File: config.mk
export PLATFORM = ihp-sg13g2
export DESIGN_NAME = fixp_mac_pipe
export DESIGN_NICKNAME = d
export VERILOG_FILES = /design/src/rtl/fixp_pkg.sv /design/src/rtl/fixp_sat.sv /design/src/rtl/fixp_mac_pipe.sv
export SDC_FILE = /design/constraint.sdc
export NUM_CORES = 2
export LEC_CHECK = 0
export BUFFER_PORTS_ARGS = -buffer_cell sg13g2_buf_2
export CELL_PAD_IN_SITES_DETAIL_PLACEMENT = 0
export CELL_PAD_IN_SITES_GLOBAL_PLACEMENT = 1
export CORE_MARGIN = 18
export CORE_UTILIZATION = 51
export CTS_CLUSTER_DIAMETER = 150
export CTS_CLUSTER_SIZE = 6
export DETAILED_ROUTE_END_ITERATION = 7
export HOLD_SLACK_MARGIN = 0.12
export PLACE_DENSITY = 0.85
export SLEW_MARGIN = 5
export SYNTH_ARGS = -nofsm -noshare
export SYNTH_HDL_FRONTEND = slang
export SYNTH_SLANG_ARGS = --single-unit
File: constraint.sdc
create_clock -name clk -period 6.85 [get_ports clk]
set_input_delay 1.37 -clock clk [delete_from_list [all_inputs] [get_ports clk]]
set_output_delay 1.37 -clock clk [all_outputs]
set_load 0.05 [all_outputs]
File: src/rtl/fixp_pkg.sv
// Shared op codes and default Q-format constants for the fixed-point MAC datapath.
package fixp_pkg;

  typedef logic [1:0] op_t;

  localparam op_t OP_ADD      = 2'd0;
  localparam op_t OP_MUL      = 2'd1;
  localparam op_t OP_MAC      = 2'd2;
  localparam op_t OP_MAC_LAST = 2'd3;

  localparam int DEFAULT_WIDTH     = 32;
  localparam int DEFAULT_POINT     = 16;
  localparam int DEFAULT_ACC_WIDTH = 48;

endpackage

File: src/rtl/fixp_sat.sv
// Signed two's-complement saturator from IN_W down to OUT_W bits, flagging any clamp.
module fixp_sat
  import fixp_pkg::*;
#(
  parameter int IN_W  = DEFAULT_WIDTH + 1,
  parameter int OUT_W = DEFAULT_WIDTH
) (
  input  logic [IN_W-1:0]  din,
  output logic [OUT_W-1:0] dout,
  output logic             ovf
);

  localparam int TOP_W = IN_W - OUT_W + 1;

  // The value fits when every bit from the output sign bit upward is a copy of the sign.
  logic [TOP_W-1:0] top;
  assign top = din[IN_W-1:OUT_W-1];
  assign ovf = !((&top) || !(|top));

  always_comb begin
    if (!ovf)
      dout = din[OUT_W-1:0];
    else if (din[IN_W-1])
      dout = {1'b1, {(OUT_W-1){1'b0}}};
    else
      dout = {1'b0, {(OUT_W-1){1'b1}}};
  end

endmodule

File: src/rtl/fixp_mac_pipe.sv
// Pipelined signed fixed-point ADD/MUL/MAC unit with rounding, saturation and a dot-product
// accumulator; the whole pipe freezes while the output register is stalled.
module fixp_mac_pipe
  import fixp_pkg::*;
#(
  parameter int WIDTH       = DEFAULT_WIDTH,
  parameter int POINT_WIDTH = DEFAULT_POINT,
  parameter int ACC_WIDTH   = DEFAULT_ACC_WIDTH
) (
  input  logic             clk,
  input  logic             rst_n,
  input  logic             in_valid,
  output logic             in_ready,
  input  logic [1:0]       in_op,
  input  logic [WIDTH-1:0] in_a,
  input  logic [WIDTH-1:0] in_b,
  output logic             out_valid,
  input  logic             out_ready,
  output logic [WIDTH-1:0] out_data,
  output logic             out_sat
);

  localparam int PW    = 2 * WIDTH;
  localparam int RW    = PW + 1 - POINT_WIDTH;
  localparam int SUM_W = ((ACC_WIDTH > RW) ? ACC_WIDTH : RW) + 1;
  localparam logic [PW:0] HALF = {{PW{1'b0}}, 1'b1} << (POINT_WIDTH - 1);

  logic advance;

  logic             s1_valid_reg;
  op_t              s1_op_reg;
  logic [WIDTH-1:0] s1_a_reg;
  logic [WIDTH-1:0] s1_b_reg;

  logic             s2_valid_reg;
  op_t              s2_op_reg;
  logic [PW-1:0]    s2_val_reg;
  logic             s2_flag_reg;

  logic             s3_valid_reg;
  op_t              s3_op_reg;
  logic [RW-1:0]    s3_val_reg;
  logic             s3_flag_reg;

  logic             out_valid_reg;
  logic [WIDTH-1:0] out_data_reg;
  logic             out_sat_reg;
  logic [ACC_WIDTH-1:0] acc_reg;
  logic             acc_sat_reg;

  logic [WIDTH:0]     add_full;
  logic [WIDTH-1:0]   add_q;
  logic               add_ovf;
  logic [PW-1:0]      a_ext;
  logic [PW-1:0]      b_ext;
  logic [PW-1:0]      prod;
  logic [PW:0]        rnd;
  logic [RW-1:0]      r;
  logic [WIDTH-1:0]   mul_q;
  logic               mul_ovf;
  logic [SUM_W-1:0]   acc_sum;
  logic [ACC_WIDTH-1:0] acc_q;
  logic               acc_ovf;
  logic [WIDTH-1:0]   fin_q;
  logic               fin_ovf;

  assign advance   = !(out_valid_reg && !out_ready);
  assign in_ready  = advance;
  assign out_valid = out_valid_reg;
  assign out_data  = out_data_reg;
  assign out_sat   = out_sat_reg;

  // Stage 2 arithmetic: WIDTH+1 sum and full-width product from sign-extended operands.
  assign add_full = {s1_a_reg[WIDTH-1], s1_a_reg} + {s1_b_reg[WIDTH-1], s1_b_reg};
  assign a_ext    = {{WIDTH{s1_a_reg[WIDTH-1]}}, s1_a_reg};
  assign b_ext    = {{WIDTH{s1_b_reg[WIDTH-1]}}, s1_b_reg};
  assign prod     = a_ext * b_ext;

  fixp_sat #(.IN_W(WIDTH + 1), .OUT_W(WIDTH)) u_sat_add (
    .din (add_full),
    .dout(add_q),
    .ovf (add_ovf)
  );

  // Round half toward +inf: add half an LSB, then keep the bits above the binary point.
  assign rnd = {s2_val_reg[PW-1], s2_val_reg} + HALF;
  assign r   = rnd[PW:POINT_WIDTH];

  fixp_sat #(.IN_W(RW), .OUT_W(WIDTH)) u_sat_mul (
    .din (s3_val_reg),
    .dout(mul_q),
    .ovf (mul_ovf)
  );

  assign acc_sum = {{(SUM_W - ACC_WIDTH){acc_reg[ACC_WIDTH-1]}}, acc_reg}
                 + {{(SUM_W - RW){s3_val_reg[RW-1]}}, s3_val_reg};

  fixp_sat #(.IN_W(SUM_W), .OUT_W(ACC_WIDTH)) u_sat_acc (
    .din (acc_sum),
    .dout(acc_q),
    .ovf (acc_ovf)
  );

  fixp_sat #(.IN_W(ACC_WIDTH), .OUT_W(WIDTH)) u_sat_fin (
    .din (acc_q),
    .dout(fin_q),
    .ovf (fin_ovf)
  );

  always_ff @(posedge clk or negedge rst_n) begin
    if (!rst_n) begin
      s1_valid_reg  <= 1'b0;
      s1_op_reg     <= OP_ADD;
      s1_a_reg      <= '0;
      s1_b_reg      <= '0;
      s2_valid_reg  <= 1'b0;
      s2_op_reg     <= OP_ADD;
      s2_val_reg    <= '0;
      s2_flag_reg   <= 1'b0;
      s3_valid_reg  <= 1'b0;
      s3_op_reg     <= OP_ADD;
      s3_val_reg    <= '0;
      s3_flag_reg   <= 1'b0;
      out_valid_reg <= 1'b0;
      out_data_reg  <= '0;
      out_sat_reg   <= 1'b0;
      acc_reg       <= '0;
      acc_sat_reg   <= 1'b0;
    end else if (advance) begin
      // Payload registers load only with a valid beat so idle-bus garbage never reaches acc.
      s1_valid_reg <= in_valid;
      if (in_valid) begin
        s1_op_reg <= in_op;
        s1_a_reg  <= in_a;
        s1_b_reg  <= in_b;
      end

      s2_valid_reg <= s1_valid_reg;
      if (s1_valid_reg) begin
        s2_op_reg   <= s1_op_reg;
        s2_val_reg  <= (s1_op_reg == OP_ADD) ? {{WIDTH{add_q[WIDTH-1]}}, add_q} : prod;
        s2_flag_reg <= add_ovf;
      end

      s3_valid_reg <= s2_valid_reg;
      if (s2_valid_reg) begin
        s3_op_reg   <= s2_op_reg;
        s3_val_reg  <= (s2_op_reg == OP_ADD)
                       ? {{(RW - WIDTH){s2_val_reg[WIDTH-1]}}, s2_val_reg[WIDTH-1:0]} : r;
        s3_flag_reg <= s2_flag_reg;
      end

      out_valid_reg <= s3_valid_reg && (s3_op_reg != OP_MAC);
      if (s3_valid_reg) begin
        case (s3_op_reg)
          OP_ADD: begin
            out_data_reg <= s3_val_reg[WIDTH-1:0];
            out_sat_reg  <= s3_flag_reg;
          end
          OP_MUL: begin
            out_data_reg <= mul_q;
            out_sat_reg  <= mul_ovf;
          end
          OP_MAC: begin
            acc_reg     <= acc_q;
            acc_sat_reg <= acc_sat_reg | acc_ovf;
          end
          OP_MAC_LAST: begin
            out_data_reg <= fin_q;
            out_sat_reg  <= acc_sat_reg | acc_ovf | fin_ovf;
            acc_reg      <= '0;
            acc_sat_reg  <= 1'b0;
          end
        endcase
      end
    end
  end

endmodule

# Word level (Yosys, flattened, before mapping)
# Index checks and enable logic that the tools add are counted.
# W data, S select, Z words.
# word_totals
wordCells,76
regBits,271
out_inout_bits,35
inputBits,70
# op_classes
bitwise,3
add_sub_neg,3
eq_ne,4
muxes,14
mul,1
reduce_logical,34
# ops
op,count
$mux W32,6
$mux W48,2
$pmux W32 S3,1
$pmux W48 S2,1
$add A64 B17 Y65 const B,1
$mul A32 B32 Y64,1
$mux W64,1
$add A48 B49 Y50,1
$mux W49,1
$add A32 B32 Y33,1
$reduce_and A18 Y1,1
$reduce_or A18 Y1,1
$reduce_and A17 Y1,1
$reduce_or A17 Y1,1
$logic_not A1 Y1,10
$reduce_and A3 Y1,3
$reduce_and A2 Y1,4
$logic_not A2 Y1,3
$eq A2 B2 Y1 const B,2
$logic_or A1 B1 Y1,4
$pmux W1 S3,1
$reduce_bool A3 Y1,1
$reduce_or A3 Y1,1
$eq A2 B1 Y1 const B,1
other kinds (7),9

# Longest topological paths before layout
# depth
depth_word,11
depth_mapped,57
ltp_nobuf,41

# Hierarchy
# A second synthesis with hierarchy kept.
# hier_totals
hier_cells,12003
area_unflattened_um2,134947.5
# by_module_without_submodules
mod,seq_area_each_um2,cells_per_inst,instances,area_per_inst_um2
fixp_mac_pipe,13276.0,11511,1,129457.2
fixp_sat (u_sat_acc),0.0,173,1,1785.3
fixp_sat (u_sat_add),0.0,106,1,1440.6
fixp_sat (u_sat_mul),0.0,128,1,1326.3
fixp_sat (u_sat_fin),0.0,85,1,938.0

# Worst setup path after synthesis
# OpenSTA, ideal clock, no wires.
# synth_timing
path_kind,flip-flop to flip-flop
start,register s1_a_reg[1]
end,register s2_val_reg[63]
n_path_buf,12
setup_ns,0.119
path_stages_with_launch,54
required_ns,6.731
period_less_slack_ns,5.544
setup_slack_ns,1.306
t_arrival_ns,5.425
path_cell_list,dfrbpq_1 buf_8 buf_8 buf_8 buf_16 nand4_1 o21ai_1 buf_1 xor2_1 xnor2_1 buf_2 a21oi_1 or4_1 and4_1 nor4_2 xor2_1 xor2_1 buf_4 (+18 left out) o21ai_1 nand3b_1 and3_1 o21ai_1 a22oi_1 buf_2 o21ai_1 a21oi_1 o21ai_1 a21oi_1 o21ai_1 a21o_1 a21oi_2 o21ai_1 a221oi_1 xnor2_1 a21oi_1 a21o_1
# synth_via
elab_chain_len,6
word_cells_on_any_way,9
classes_between,add/sub: 1; mul: 1; mux: 3; reduce/logical: 4
# synth_rtl
element,line_no,text
"start, declared",fixp_mac_pipe.sv:32,logic [WIDTH-1:0] s1_a_reg;
"start signal, assigned",fixp_mac_pipe.sv:134,s1_a_reg <= in_a;
branches (longest 5 deep; another with $mul A32 B32 Y64),n/a,
$mux W64 (*),fixp_mac_pipe.sv:141,"s2_val_reg <= (s1_op_reg == OP_ADD) ? {{WIDTH{add_q[WIDTH-1]}}, add_q} : prod;"
"end signal, assigned",fixp_mac_pipe.sv:141,
"end, declared",fixp_mac_pipe.sv:37,logic [PW-1:0] s2_val_reg;
# Mark *: on every way between the ends.
# A chain may end at the register's enable or synchronous reset.

# Final worst setup path
# layout_timing
start,register s1_b_reg[14]
end,register s2_val_reg[62]
# layout_via
elab_chain_len,6
word_cells_on_any_way,9
classes_between,add/sub: 1; mul: 1; mux: 3; reduce/logical: 4
# layout_rtl
element,line_no,text
"start, declared",fixp_mac_pipe.sv:33,logic [WIDTH-1:0] s1_b_reg;
"start signal, assigned",fixp_mac_pipe.sv:135,s1_b_reg <= in_b;
branches (longest 5 deep; another with $mul A32 B32 Y64),n/a,
$mux W64 (*),fixp_mac_pipe.sv:141,
# Marked as above.

==> impl_results.md <==
* Outcome: finished clean
* Max-Cap Viols at 0
* Crit path max fanout at 8
* Post-DP HPWL at 277000 um
* Max reg flops at 64
* Die area at 293000 um^2
* Vias per cell at 6.57
* DR DRC count at 0
* Crit. End Element: register
* Non-filler cells, final at 11900
* Area Growth Syn to Fin at 1.70%
* Die Y-Extent at 541 um
* CTS Hold Bufs at 0
* Fin. Hold Viols at 0
* Largest net degree at the start of global routing at 9
* Die width at 541 um
* Worst hold path depth at 2
* Synth unique cells at 40
* Setup crit start: s1_b_reg[14]$_DFFE_PN0P_
* N_taps at 0
* Row count at 133
* Syn Inst Count at 11600
* Final RePlAce weighted congestion at 0.544
* Crit path DAT at 6700 ps
* Setup WS post-layout at 303 ps
* Fillers at 15600
* Max-fanout violation count at 0
* Crit Path Class: register to register
* Tcrit/Tclk final at 0.956
* Leading cell type in the layout, fill and taps excluded: nand2_1
* Dominant synthesized flop cell: dfrbpq_1
* Antenna violations before repair at 5
* Grt total ovfl at 0
* RSZ-0062 raised after global routing: true
* Syn. warnings at 1
* End point of the critical path: s2_val_reg[62]$_DFFE_PN0P_
* Hold WC Path Type: register to register
* Worst Skew at 24.1 ps
* Critical-path top delay cell: dfrbpq_2
* Total wire length at 332000 um
* I/O Pins at 105
* First-pass GRT wire length at 482000 um
* Sink Count at 271
* Routed len/inst at 27.8 um
* Final worst path period need at 6550 ps
* Max Transition Viols Final at 0
* Slew HR at 0.790
* Most frequent cells in the layout: nand2_1 (1807), xnor2_1 (1679), o21ai_1 (1270)
* Clock buffer depth at 3
* Vias at 78300
* Number of CTS-inserted buffers at 56
* Critical R2R Capture: s2_val_reg[62]$_DFFE_PN0P_
* Max incr delay on CP at 230 ps
* Starting Density at 0.513
* Dpl cells at 11300
* Mapped Area at 130000 um^2
* Syn Area/Cell at 11.2 um^2
* Root buf cell: buf_16
* DRT Pass-1 Iters at 5
* Antenna viol nets, final at 0
* Std-Cell Core Area at 254000 um^2
* Maximum clock frequency at 0.153 GHz
* Port-buffer cells at 104
* Post-placement setup slack at -97.2 ps
* CTS tree: built
* Crit path top cell by count: o21ai_1
* Reg clk slew, reported paths at 30 ps
* GRT Total Usage at 0.136
* FF-to-FF Start: s1_b_reg[14]$_DFFE_PN0P_
* Vias in the first global route at 69600
* Post-synthesis sequential area ratio at 0.102
* R2r worst-path depth at 48
* Flop2flop setup slack at 300 ps
* Final setup viols at 0
* Final net count at 12000
* Clock Latency Late Sink at 300 ps
* Syn nets at 11700
* FF+latch count, synth at 271
* Initial DRC count at 6275
* CTS HTree Levels at 3
* Slew at the pin closest to its max-slew limit at 528 ps
* Worst setup SP type: register
* Share of layout cells above drive strength 1 at 0.0697
* Data required, critical path at 7000 ps
## critical path, delay by kind of cell (launching register included)
kind	cells	cell delay, ps
AOI/OAI and AO/OA	20	2410
xor gates and xnor gates	10	1590
buffers and inverters	8	1020
DFF	1	230
and+or+nand+nor	10	1100
## how the worst min path moves through the flow
stage / startpoint / end / slack, ps
after floorplan: acc_sat_reg$_DFFE_PN0P_ / acc_sat_reg$_DFFE_PN0P_ / 260
after global placement: s2_val_reg[43]$_DFFE_PN0P_ / s2_val_reg[43]$_DFFE_PN0P_ / 270
after detailed placement: acc_sat_reg$_DFFE_PN0P_ / acc_sat_reg$_DFFE_PN0P_ / 280
after CTS: s2_val_reg[43]$_DFFE_PN0P_ / s2_val_reg[43]$_DFFE_PN0P_ / 290
after global routing: s2_val_reg[4]$_DFFE_PN0P_ / s3_val_reg[4]$_DFFE_PN0P_ / 300
final: out_data[14]$_DFFE_PN0P_ / out_data[14]$_DFFE_PN0P_ / 290
## synth_stat cells (73+ instances only)
library cell     n  share of area
a221oi_1       113          0.013
buf_8          186          0.034
nand4_1        250          0.021
nand2b_1       246          0.017
nor3_1         146          0.010
mux2_1          99          0.014
nor2b_1        119         0.0083
buf_1          859          0.048
and2_1         288          0.020
xnor2_1       1679           0.19
nand2_1       1820           0.10
o21ai_1       1270          0.088
and3_1          73         0.0071
buf_4          155          0.017
nor2_1         724          0.040
a22oi_1        333          0.028
a21oi_1        715          0.050
a21o_1         280          0.027
dfrbpq_1       271           0.10
buf_2          296          0.021
inv_1          329          0.014
xor2_1         617          0.069
nand3_1        237          0.017
or2_1          253          0.018
## stage by stage
step / TNS [ps] / hold WS (ps) / util / area, um^2
after global placement: 0 / 272 / 0.489 / 124000
after global routing: -557 / 300 / 0.522 / 132000
after CTS: 0 / 290 / 0.499 / 127000
final: 0 / 287 / 0.522 / 132000
after floorplan: 0 / 262 / - / 130000
after detailed placement: -97.2 / 283 / 0.489 / 124000
## logic make-up (layout without fill, tap and decap cells)
kind of cell              Yosys count  count (layout)  share of synthesized area
DFF                               271             271                      0.102
other                               0               1                          0
AOI/OAI and AO/OA                2730            2730                      0.208
and+or+nand+nor                  4357            4357                      0.280
muxes                             100             100                     0.0141
buffers and inverters            1847            2165                      0.140
xor gates and xnor gates         2296            2296                      0.256
## what timing repair did
item | 4_1_cts | 5_1_grt
gates resized for setup | 0 | 325
pin swaps | 2 | 481
endpoints found under the setup margin | 1 | 111
setup buffers | 3 | 561
## per-layer routing
layer / global-route usage / vias to the layer above / wire length, um
Metal2: 0.320 / 35800 / 155000
Metal5: 0.000822 / - / 1060
Metal4: 0.0121 / 87 / 29500
Metal3: 0.220 / 3646 / 145000
Metal1: - / 38800 / -
## area by class of cell
type                    instances  area [um^2]  share of cell area
multi-input cells            9483        99300               0.750
clock inverters                 4         29.0            0.000219
repair buffers               1771        15400               0.116
clock buffers                  58         2610              0.0197
inverters                     332         1810              0.0137
flip-flops and latches        271        13300               0.101
diodes                          1         5.44           0.0000411
Power is not shown: default switching activity piles up to over one toggle a cycle in this logic, so the estimate is an artifact.
